$ cat src/rtl/lcd_timing_gen.sv
// LCD panel timing generator: pixel/line counters, active-area coordinates,
// frame strobes and polarity-adjusted HSYNC/VSYNC/DATA_EN behind a PIPE-stage delay.
//
// state | meaning
// IDLE  | counters parked at 0, all outputs inactive, waiting for run
// SCAN  | counters sweep the frame; a frame always completes once started
module lcd_timing_gen #(
  parameter int H_ACTIVE = 800,
  parameter int H_FP     = 40,
  parameter int H_SYNC   = 128,
  parameter int H_BP     = 88,
  parameter int V_ACTIVE = 480,
  parameter int V_FP     = 10,
  parameter int V_SYNC   = 2,
  parameter int V_BP     = 33,
  parameter int HS_POL   = 0,
  parameter int VS_POL   = 0,
  parameter int PIPE     = 1,
  parameter int CW       = 11
) (
  input  logic          P_CLK,
  input  logic          NRST,
  input  logic          run,
  output logic          busy,
  output logic [CW-1:0] pix_x,
  output logic [CW-1:0] pix_y,
  output logic          pix_act,
  output logic          line_start,
  output logic          frame_start,
  output logic          active_end,
  output logic [15:0]   frame_cnt,
  output logic          HSYNC,
  output logic          VSYNC,
  output logic          DATA_EN
);

  localparam int H_TOTAL = H_SYNC + H_BP + H_ACTIVE + H_FP;
  localparam int V_TOTAL = V_SYNC + V_BP + V_ACTIVE + V_FP;

  localparam logic [CW-1:0] H_LAST   = CW'(H_TOTAL - 1);
  localparam logic [CW-1:0] V_LAST   = CW'(V_TOTAL - 1);
  localparam logic [CW-1:0] H_SYNC_E = CW'(H_SYNC);
  localparam logic [CW-1:0] V_SYNC_E = CW'(V_SYNC);
  localparam logic [CW-1:0] H_ACT_B  = CW'(H_SYNC + H_BP);
  localparam logic [CW-1:0] H_ACT_E  = CW'(H_SYNC + H_BP + H_ACTIVE);
  localparam logic [CW-1:0] V_ACT_B  = CW'(V_SYNC + V_BP);
  localparam logic [CW-1:0] V_ACT_E  = CW'(V_SYNC + V_BP + V_ACTIVE);

  localparam logic HS_ON = (HS_POL != 0);
  localparam logic VS_ON = (VS_POL != 0);

  typedef enum logic {IDLE, SCAN} state_t;

  state_t        state_q;
  logic [CW-1:0] h_cnt_q;
  logic [CW-1:0] v_cnt_q;
  logic [15:0]   frame_cnt_q;

  logic scan;
  logic h_in;
  logic v_in;
  logic hs_raw;
  logic vs_raw;
  logic hs_lvl;
  logic vs_lvl;

  always_ff @(posedge P_CLK or negedge NRST) begin
    if (!NRST) begin
      state_q     <= IDLE;
      h_cnt_q     <= '0;
      v_cnt_q     <= '0;
      frame_cnt_q <= '0;
    end else begin
      case (state_q)
        IDLE: begin
          h_cnt_q <= '0;
          v_cnt_q <= '0;
          if (run) state_q <= SCAN;
        end
        SCAN: begin
          if (frame_start) frame_cnt_q <= frame_cnt_q + 16'd1;
          if (h_cnt_q == H_LAST) begin
            h_cnt_q <= '0;
            if (v_cnt_q == V_LAST) begin
              // run is only sampled at the frame boundary so a frame is never cut short
              v_cnt_q <= '0;
              if (!run) state_q <= IDLE;
            end else begin
              v_cnt_q <= v_cnt_q + 1'b1;
            end
          end else begin
            h_cnt_q <= h_cnt_q + 1'b1;
          end
        end
        default: state_q <= IDLE;
      endcase
    end
  end

  always_comb begin
    scan        = (state_q == SCAN);
    h_in        = (h_cnt_q >= H_ACT_B) && (h_cnt_q < H_ACT_E);
    v_in        = (v_cnt_q >= V_ACT_B) && (v_cnt_q < V_ACT_E);
    pix_act     = scan && h_in && v_in;
    pix_x       = pix_act ? (h_cnt_q - H_ACT_B) : '0;
    pix_y       = pix_act ? (v_cnt_q - V_ACT_B) : '0;
    hs_raw      = scan && (h_cnt_q < H_SYNC_E);
    vs_raw      = scan && (v_cnt_q < V_SYNC_E);
    line_start  = scan && (h_cnt_q == '0);
    frame_start = line_start && (v_cnt_q == '0);
    active_end  = line_start && (v_cnt_q == V_ACT_E);
    hs_lvl      = hs_raw ? HS_ON : ~HS_ON;
    vs_lvl      = vs_raw ? VS_ON : ~VS_ON;
  end

  assign busy      = scan;
  assign frame_cnt = frame_cnt_q;

  // Panel signals are delayed together so they stay aligned with downstream pixel data.
  if (PIPE == 0) begin : g_nopipe
    assign HSYNC   = hs_lvl;
    assign VSYNC   = vs_lvl;
    assign DATA_EN = pix_act;
  end else begin : g_pipe
    logic [PIPE-1:0] hs_sr_q;
    logic [PIPE-1:0] vs_sr_q;
    logic [PIPE-1:0] de_sr_q;

    always_ff @(posedge P_CLK or negedge NRST) begin
      if (!NRST) begin
        hs_sr_q <= {PIPE{~HS_ON}};
        vs_sr_q <= {PIPE{~VS_ON}};
        de_sr_q <= '0;
      end else begin
        hs_sr_q[0] <= hs_lvl;
        vs_sr_q[0] <= vs_lvl;
        de_sr_q[0] <= pix_act;
        for (int i = 1; i < PIPE; i++) begin
          hs_sr_q[i] <= hs_sr_q[i-1];
          vs_sr_q[i] <= vs_sr_q[i-1];
          de_sr_q[i] <= de_sr_q[i-1];
        end
      end
    end

    assign HSYNC   = hs_sr_q[PIPE-1];
    assign VSYNC   = vs_sr_q[PIPE-1];
    assign DATA_EN = de_sr_q[PIPE-1];
  end

endmodule

$ cat config.mk
export PLATFORM = ihp-sg13g2
export DESIGN_NAME = lcd_timing_gen
export DESIGN_NICKNAME = d
export VERILOG_FILES = /design/src/rtl/lcd_timing_gen.sv
export SDC_FILE = /design/constraint.sdc
export NUM_CORES = 1
export LEC_CHECK = 0
export ABC_AREA = 1
export BUFFER_PORTS_ARGS = -buffer_cell sg13g2_buf_2
export CORE_MARGIN = 25
export CORE_UTILIZATION = 57
export CTS_BUF_LIST = sg13g2_buf_4
export CTS_CLUSTER_DIAMETER = 100
export DETAILED_ROUTE_END_ITERATION = 8
export PLACE_DENSITY = 0.84
export RECOVER_POWER = 100
export SLEW_MARGIN = 20
export SYNTH_ARGS = -nofsm -noshare
export SYNTH_HDL_FRONTEND = slang
export SYNTH_SLANG_ARGS = --single-unit
$ cat constraint.sdc
create_clock -name P_CLK -period 1.6 [get_ports P_CLK]
set_input_delay 0.08 -clock P_CLK [delete_from_list [all_inputs] [get_ports P_CLK]]
set_output_delay 0.08 -clock P_CLK [all_outputs]
set_load 0.005 [all_outputs]
==> results_dict.tcl, run 1 <==
set metrics [dict create \
    status "finished clean" \
    rsz0062_at_grt "yes" \
    drt_iter0_markers 95 \
    dr.pass1.iters 4 \
    hold-worst-slack_ps 106 \
    finalHoldViolCount 0 \
    leakagePower_nw 127 \
    die_area_sq_um 18100 \
    yosys-top-cells-area "dfrbpq_1, nor2_1, nor3_1" \
    max_freq_ghz 0.670 \
    wl_metal3_microns 3500 \
    p_sw_w 0.000252 \
    seqPwrFrac_pct 74.6 \
    coreArea_sq_um 6630 \
    required_ps 1710 \
    dp_hpwl_microns 6300 \
    setup.worst_path.class "reg -> reg" \
    cap_violations 0 \
    seq_area_frac_synth_pct 50.7 \
    path_max_fanout 4 \
    post-synth-top-count-cell "nor2_1" \
    cts_tree "done" \
    path_clk_slew_ps 40 \
    routed_via_density 5.54 \
    cts.sinks 42 \
    yosys.area.top_type "dfrbpq_1" \
    r2r-start "frame_cnt[0]$_DFFE_PN0P_" \
    cts_made_buffers 9 \
    tap_cells 0 \
    synth_ff_type "dfrbpq_1" \
    tightest_slew_ps 226 \
    worstReg2RegEnd "frame_cnt[14]$_DFFE_PN0P_" \
    route.metal4.wl_microns 291 \
    syn2layout_area_growth_pct 21.1 \
    grt_max_degree 9 \
    wl_microns 7870 \
    die_w_microns 134 \
    yosys_register_bits 42 \
    r2r_cells 8 \
    drive_gt1_share_pct 20.2 \
    synth_commonest_cells "nor2_1, inv_1, dfrbpq_1, nor3_1, nand2_1" \
    worst_setup_path_start_kind "flip-flop" \
    numPortBuffers 45 \
    syn_area_per_cell_sq_um 14.5 \
    grt_pass1_vias 2069 \
    power_frac_clock_pct 24.4 \
    die_h_microns 134 \
    h-tree-depth 3 \
    antenna_left 0 \
    setup_viol 0 \
    io_pins 49 \
    vias 2026 \
    drv_slew 0 \
    num-nets-final 365 \
    track_usage_pct 6.18 \
    antenna_found_initial 0 \
    start_util_pct 61.2 \
    syn-cell-area_sq_um 4060 \
    powerDensity_nw_per_um2 380 \
    comb_power_share_pct 1.1 \
    power.share.switching_pct 13.5 \
    fin_skew_ps 4.84 \
    gr-total-overflow 0 \
    arrival_ps 1600 \
    insertion_delay_ps 230 \
    drt-wirelength-per-cell_microns 21.5 \
    drv_fanout 0 \
    synth_cells 279 \
    rows 21 \
    rrSetupSlack_ps 110 \
    clockRootBuffer "buf_4" \
    diodes 0 \
    grt_pass1_wl_microns 12600 \
    hp-class "in -> async" \
    drc_errors 0 \
    dp.cells 340 \
    p_int_w 0.00161 \
    cts_max_path_buffers 2 \
    peakVddDrop_uv 5200 \
    cp-end-kind "flip-flop" \
    synth.distinct_cells 24 \
    crit_path_start "frame_cnt[0]$_DFFE_PN0P_" \
    place.gp.congestion 0.508 \
    yosysWarnings 1 \
    slew_headroom_pct 91.0 \
    timing.final.crit_share_pct 93.3 \
    layout.cells.non_filler 366 \
    wl_metal2_microns 4080 \
    finalWorstPathRequiredPeriod_ps 1490 \
    synth.top_cell.area_share_pct 50.7 \
    final_util_pct 74.1 \
]
[placed cells by master, fill, tap and decap left out, types with 4 or more instances in the layout]
cell type and n:
buf_2 27, inv_1 47, nand2_1 20, nand2_2 7, o21ai_1 8, nor2b_1 4, nand3_1 10, dfrbpq_1 35
nor2_2 8, buf_1 45, xnor2_1 14, nor3_1 24, nor2_1 50, nor3_2 8, dfrbpq_2 7, a21oi_1 14
buf_4 11
[power groups by stage]
| stage | sequential (W) | clock (W) | combinational [W] |
|---|---|---|---|
| floorplan | 0.00141 | 0 | 0.00000250 |
| global placement | 0.00141 | 0 | 0.0000188 |
| detailed placement | 0.00141 | 0 | 0.0000188 |
| CTS | 0.00139 | 0.000464 | 0.0000188 |
| global route | 0.00139 | 0.000511 | 0.0000226 |
| finish | 0.00139 | 0.000455 | 0.0000199 |
[metal layers]
layer	vias up	global-route usage (%)	part of all wire [%]
Metal1	1088	-	-
Metal2	880	15.3	52
Metal3	58	9.87	44
Metal4	0	0.129	3.7
Metal5	-	0	0
[what timing repair did]
action | in CTS | in global routing
hold buffers | 0 | 1
endpoints found under the setup margin | 17 | 24
pin swaps | 1 | 12
hold endpoints to repair | 0 | 1
setup buffers | 1 | 9
resized for setup | 6 | 25
[sequential cells by signal (all words and copies together), names as in the netlist]
register   cells
VSYNC          1
h_cnt_q       11
DATA_EN        1
frame_cnt     16
HSYNC          1
busy           1
v_cnt_q       11
[worst max path at each step]
stage	endpoint	slack, ps
floorplan	frame_cnt[14]$_DFFE_PN0P_	220
global placement	frame_cnt[14]$_DFFE_PN0P_	140
detailed placement	frame_cnt[14]$_DFFE_PN0P_	90
CTS	pix_y[3]	-5
global route	pix_x[3]	-60
finish	frame_cnt[14]$_DFFE_PN0P_	110
[kinds of logic (layout without fill, tap and decap cells)]
group,after synthesis,after routing,share of synthesized area (%)
flops,42,42,50.7
simple gates,146,146,30.7
other cells,1,3,0.179
xor+xnor,17,17,6.08
compound gates,25,25,5.68
buf+inv,48,133,6.66
[worst max-delay path: stages, from the launching register on]
cell and delay [ps]:
dfrbpq_2 210, nand2_2 70, nor3_2 140, nand3_1 180, nor3_2 150, nand4_1 180
nor3_2 210, nand3_1 140, xnor2_1 110
[layout make-up]
type,instances,area [sq um]
fill,334,1720
inverter,43,241
multi-input combinational,188,1800
clock buffer,9,131
timing repair buffer,75,617
clock inverter,6,32.7
sequential,42,2070
tie,3,21.8
[metrics by stage]
stage / TNS (ps) / total power, W / area (sq um) / worst slack [ps]
6_report: 0 / 0.00187 / 4910 / 107
3_3_place_gp: 0 / 0.00143 / 4580 / 140
4_1_cts: -4.60 / 0.00187 / 4770 / -4.60
3_5_place_dp: 0 / 0.00143 / 4580 / 94.1
5_1_grt: -524 / 0.00192 / 4910 / -61.4
2_1_floorplan: 0 / 0.00141 / 4070 / 215
Power figures use the tool's default switching activity.
==> run 2, diff against run 1 <==
- GPL_TIMING_DRIVEN: not set -> 0
==> run 2 against run 1 <==
  * Via count rose by 11%
  * Clock skew is 2.5 ps higher
  * First-iteration DRC count increased by 130%
  * Register-to-register slack worse by 60 ps
  * Core utilization up 4.8 points
  * Combinational power increased by 17%
  * Sequential share of layout area shrank 2.5 points
  * Worst hold slack gained 180 ps
  * Total power rose by 0.28%
  * Die area is the same
  * Final area up 6.5%
  * Clock power about the same
  * Highest routed layer unchanged
==> results_dict.tcl, run 2 (synthesized netlist as in run 1, its figures left out) <==
set metrics [dict create \
    place.gp.congestion 0.508 \
    timing.final.crit_share_pct 99.8 \
    insertion_delay_ps 230 \
    arrival_ps 1520 \
    slowest_stage "dfrbpq_2" \
    die_h_microns 134 \
    routed_via_density 5.80 \
    cp_num_buf_inv 7 \
    max_freq_ghz 0.626 \
    start_util_pct 61.2 \
    cap_violations 0 \
    track_usage_pct 6.86 \
    drc_errors 0 \
    p_int_w 0.00162 \
    register_area_sq_um 2080 \
    rsz0062_at_grt "yes" \
    drt_iter0_markers 218 \
    final_common_cell "buf_1" \
    tightest_slew_ps 239 \
    fin_skew_ps 7.38 \
    numPortBuffers 45 \
    rrSetupSlack_ps 50 \
    die_area_sq_um 18100 \
    die_w_microns 134 \
    p_sw_w 0.000255 \
    slowest_delay_ps 200 \
    comb_power_share_pct 1.2 \
    powerDensity_nw_per_um2 358 \
    hp-start "h_cnt_q[0]$_DFF_PN0_" \
    coreArea_sq_um 6630 \
    drive_gt1_share_pct 24.2 \
    required_ps 1520 \
    path_clk_slew_ps 50 \
    dr.pass1.iters 4 \
    worst_setup_path_start_kind "flip-flop" \
    r2r-start "h_cnt_q[8]$_DFF_PN0_" \
    diodes 0 \
    grt_pass1_wl_microns 13600 \
    vias 2249 \
    antenna_found_initial 0 \
    grt_pass1_vias 2088 \
    power.share.switching_pct 13.6 \
    cp-end-kind "primary output" \
    cpMostUsedCell "nand2_2" \
    seqPwrFrac_pct 74.4 \
    io_pins 49 \
    r2r_cells 10 \
    finalWorstPathRequiredPeriod_ps 1600 \
    slew_headroom_pct 90.5 \
    grt_max_degree 9 \
    min_to "h_cnt_q[0]$_DFF_PN0_" \
    status "finished clean" \
    antenna_left 0 \
    cts_tree "done" \
    dp_hpwl_microns 6490 \
    worstReg2RegEnd "frame_cnt[15]$_DFFE_PN0P_" \
    fin_setup_tns_ps 0 \
    setup_viol 0 \
    drv_fanout 0 \
    leakagePower_nw 122 \
    worst_path_dominant_cell_family "simple AND/OR/NAND/NOR gates" \
    path_max_fanout 8 \
    cts_max_path_buffers 2 \
    gr-total-overflow 0 \
    finalHoldViolCount 0 \
    final_cell_mix "buf_1, inv_1, nor2_1" \
    tap_cells 0 \
    cp_cell_sequence "nand2_2, inv_2, nor2_2, nor2b_2, nand2_2, nand2_2, nand4_1, nor2_2, buf_1, inv_2, buf_8, buf_16, buf_16, a21oi_2, buf_2" \
    peakVddDrop_uv 3070 \
    final_util_pct 78.9 \
    h-tree-depth 3 \
    num-nets-final 387 \
    drt-wirelength-per-cell_microns 24.0 \
    hp-class "reg -> reg" \
    power_frac_clock_pct 24.4 \
    drv_slew 0 \
    syn2layout_area_growth_pct 28.9 \
    clockRootBuffer "buf_4" \
    power.total_w 0.00187 \
    largest_reg_flops 16 \
    setup.worst_path.class "reg -> out" \
    wl_microns 9330 \
    holdPathStages 1 \
    multi_input_area_sq_um 1850 \
    cts.sinks 42 \
    fillers 277 \
    rows 21 \
    cts_made_buffers 9 \
]
-- run 2: how the worst max path moves through the flow --
stage	startpoint	endpoint	slack [ps]	cells past startpoint
after CTS	h_cnt_q[4]$_DFF_PN0_	pix_y[0]	5	14
after detailed placement	h_cnt_q[3]$_DFF_PN0_	pix_y[7]	-260	14
after global routing	h_cnt_q[3]$_DFF_PN0_	pix_y[7]	-150	15
after global placement	h_cnt_q[3]$_DFF_PN0_	pix_y[7]	-80	12
final	h_cnt_q[3]$_DFF_PN0_	pix_y[7]	4	15
after floorplan	v_cnt_q[4]$_DFFE_PN0P_	frame_cnt[14]$_DFFE_PN0P_	220	9
-- run 2: power groups by stage --
stage,registers (W),logic (W),clock network (W)
global placement,0.00141,0.0000170,0
global route,0.00139,0.0000264,0.000503
finish,0.00139,0.0000233,0.000457
detailed placement,0.00141,0.0000215,0
floorplan,0.00141,0.00000250,0
CTS,0.00139,0.0000216,0.000463
-- run 2: area by class of cell --
class                           count  area share (%)
Multi-Input combinational cell    188            35.4
Timing Repair Buffer               92            15.4
Sequential cell                    42            39.7
Clock inverter                      6           0.624
Clock buffer                        9            2.50
Tie cell                            3           0.416
Buffer                              5            1.42
Inverter                           43            4.61
-- run 2: layer usage --
metal	track usage, %	wire length, microns
Metal5	0	0
Metal2	17.8	4960
Metal3	10.3	3940
Metal4	0.129	424
-- run 2: per-stage QoR --
step           cells  hold slack, ps  cell area (sq um)  setup slack, ps
3_5_place_dp     337             244               4560             -255
5_1_grt          388             304               5230             -154
6_report         388             282               5230             3.74
2_1_floorplan    281             177               4070              215
4_1_cts          363            3.68               4900             5.23
3_3_place_gp     326             241               4480            -78.8
-- run 2: what timing repair did --
item	CTS	global route
gates resized for setup	23	35
hold buffers	0	1
gates cloned	0	0
hold endpoints to repair	0	1
setup buffers	11	26
pin swaps	4	16
endpoints found under the setup margin	23	28
==> run 3, diff against run 2 <==
- ABC_AREA: 1 -> 0
- CTS_CLUSTER_SIZE: not set -> 8
- PLACE_DENSITY: 0.84 -> 0.83
- clock period: 1.6 -> 1.7 ns (I/O delays scaled with it)
==> run 3 against run 2 <==
  * Non-clock buffer count down 11
  * Synthesized area increased by 6.7%
  * Worst setup slack better by 76 ps
  * Via count decreased by 7.6%
  * Die area is 4.2% higher
  * Sequential share of layout area up 0.67 points
==> results_dict.tcl, run 3 <==
set metrics [dict create \
    r2r-start "h_cnt_q[8]$_DFF_PN0_" \
    syn-cell-area_sq_um 4330 \
    worst_setup_path_start_kind "flip-flop" \
    power.total_w 0.00176 \
    die_w_microns 137 \
    grt_pass1_vias 2052 \
    layout.cells.non_filler 352 \
    leakagePower_nw 154 \
    yosys_register_bits 42 \
    multi_input_area_sq_um 2040 \
    io_pins 49 \
    r2r_cells 8 \
    drc_errors 0 \
    insertion_delay_ps 220 \
    arrival_ps 1730 \
    h-tree-depth 3 \
    synth.top_cell.area_share_pct 47.5 \
    finalHoldViolCount 0 \
    cts_made_buffers 9 \
    num-nets-final 351 \
    required_ps 1810 \
    place.gp.congestion 0.494 \
    status "finished clean" \
    slew_headroom_pct 88.3 \
    finish.instance_area_sq_um 5100 \
    cts_tree "done" \
    holdPathStages 2 \
    dp_hpwl_microns 6620 \
    fillers 360 \
    worstReg2RegEnd "frame_cnt[5]$_DFFE_PN0P_" \
    fin_skew_ps 4.52 \
    synth_cells 265 \
    antenna_found_initial 0 \
    largest_reg_flops 16 \
    diodes 0 \
    antenna_left 0 \
    die_h_microns 137 \
    yosys-top-cells-area "dfrbpq_1, xnor2_1, nor2_1" \
    cts_max_path_buffers 2 \
    track_usage_pct 6.25 \
    drv_slew 0 \
    clockRootBuffer "buf_4" \
    rsz0062_at_grt "yes" \
    yosysWarnings 1 \
    top_layer "Metal4" \
    seq_area_frac_synth_pct 47.5 \
    synth_ff_type "dfrbpq_1" \
    drv_fanout 0 \
    final_cell_mix "buf_1, dfrbpq_1, nor2_1" \
    gr-total-overflow 0 \
    vias 2079 \
    peakVddDrop_uv 2380 \
    drt_iter0_markers 184 \
    drt-wirelength-per-cell_microns 24.3 \
    dr.pass1.iters 4 \
    yosys.area.top_type "dfrbpq_1" \
    grt_pass1_wl_microns 13600 \
    path_clk_slew_ps 40 \
    drive_gt1_share_pct 15.1 \
    cp-end-kind "flip-flop" \
    timing.final.crit_share_pct 95.3 \
    final_common_cell "buf_1" \
    powerDensity_nw_per_um2 344 \
    start_util_pct 60.3 \
    syn2layout_area_growth_pct 17.8 \
    routed_via_density 5.91 \
    die_area_sq_um 18800 \
    hp-class "in -> reg" \
    syn_area_per_cell_sq_um 16.3 \
    cap_violations 0 \
    register_area_sq_um 2060 \
    route.metal4.wl_microns 315 \
    rows 22 \
    wl_microns 8560 \
    tap_cells 0 \
    max_freq_ghz 0.617 \
    cts.sinks 42 \
    finalWorstPathRequiredPeriod_ps 1620 \
    wl_metal2_microns 4630 \
    tightest_slew_ps 293 \
    synth_commonest_cells "dfrbpq_1, nor2_1, xnor2_1, nand3_1" \
    coreArea_sq_um 7190 \
    dp.cells 329 \
    rrSetupSlack_ps 80 \
    min_to "busy$_DFF_PN0_" \
    setup_viol 0 \
    setup.worst_path.class "reg -> reg" \
    placed_area_sq_um 4880 \
    numPortBuffers 45 \
    grt_max_degree 9 \
    synth.distinct_cells 28 \
    post-synth-top-count-cell "dfrbpq_1" \
    hp-start "run" \
    wl_metal3_microns 3610 \
    path_max_fanout 8 \
    postCtsHoldBufs 0 \
]
[run 3: power breakdown]
part	switching, W	internal, W
combinational	0.0000152	0.00000476
clock	0.000223	0.000205
sequential	0	0.00131
[run 3: logic make-up (layout without fill, tap and decap cells)]
logic type	after synthesis	in the layout	share of synthesized area, %
other	1	3	0.168
AO/OA/AOI/OAI	21	21	4.82
buffers and inverters	29	114	5.74
flip-flops	42	42	47.5
XOR/XNOR	42	42	14.1
AND/OR/NAND/NOR	130	130	27.7
[run 3: cell type report]
type / instances / share of cell area [%]
Buffer: 16 / 3.45
Clock buffer: 9 / 2.56
Clock inverter: 6 / 0.640
Inverter: 13 / 1.39
Multi-Input combinational cell: 193 / 40.0
Sequential cell: 42 / 40.3
Tie cell: 3 / 0.427
Timing Repair Buffer: 70 / 11.2
[run 3: worst max-delay path by stage]
stage	start	end	slack, ps	cells past startpoint
detailed placement	h_cnt_q[5]$_DFF_PN0_	frame_cnt[5]$_DFFE_PN0P_	-260	9
finish	h_cnt_q[8]$_DFF_PN0_	frame_cnt[5]$_DFFE_PN0P_	80	8
CTS	v_cnt_q[1]$_DFFE_PN0P_	pix_y[5]	20	9
global placement	h_cnt_q[4]$_DFF_PN0_	frame_cnt[15]$_DFFE_PN0P_	60	6
floorplan	h_cnt_q[5]$_DFF_PN0_	frame_cnt[15]$_DFFE_PN0P_	390	7
global route	v_cnt_q[1]$_DFFE_PN0P_	pix_y[5]	-10	9
[run 3: worst max-delay path, stage by stage (launching register included)]
cell	delay (ps)
dfrbpq_1	240
nor3_1	250
nand4_1	200
buf_4	130
nor4_2	190
buf_8	130
buf_2	120
nand3_1	120
xnor2_1	120
[run 3: per-stage QoR]
step | setup TNS, ps | hold WS, ps | setup WS [ps] | util (%)
final | 0 | 36.6 | 80.2 | 71.0
after global routing | -28.4 | 15.1 | -13.8 | 71.0
after CTS | 0 | 32.3 | 15.4 | 71.0
after detailed placement | -1690 | 264 | -262 | 67.9
after global placement | 0 | 264 | 61.0 | 66.2
after floorplan | 0 | 182 | 394 | -
[run 3: what timing repair did]
item                                    CTS  global route
endpoints found under the hold margin     0             0
setup buffers                             5             3
endpoints found under the setup margin   26            19
resized for setup                         5             6
pin swaps                                 3             3
[run 3: layer usage]
metal	global-route usage [%]	vias up
Metal4	0.0236	0
Metal1	-	1091
Metal2	16.5	934
Metal3	9.29	54
Metal5	0	-
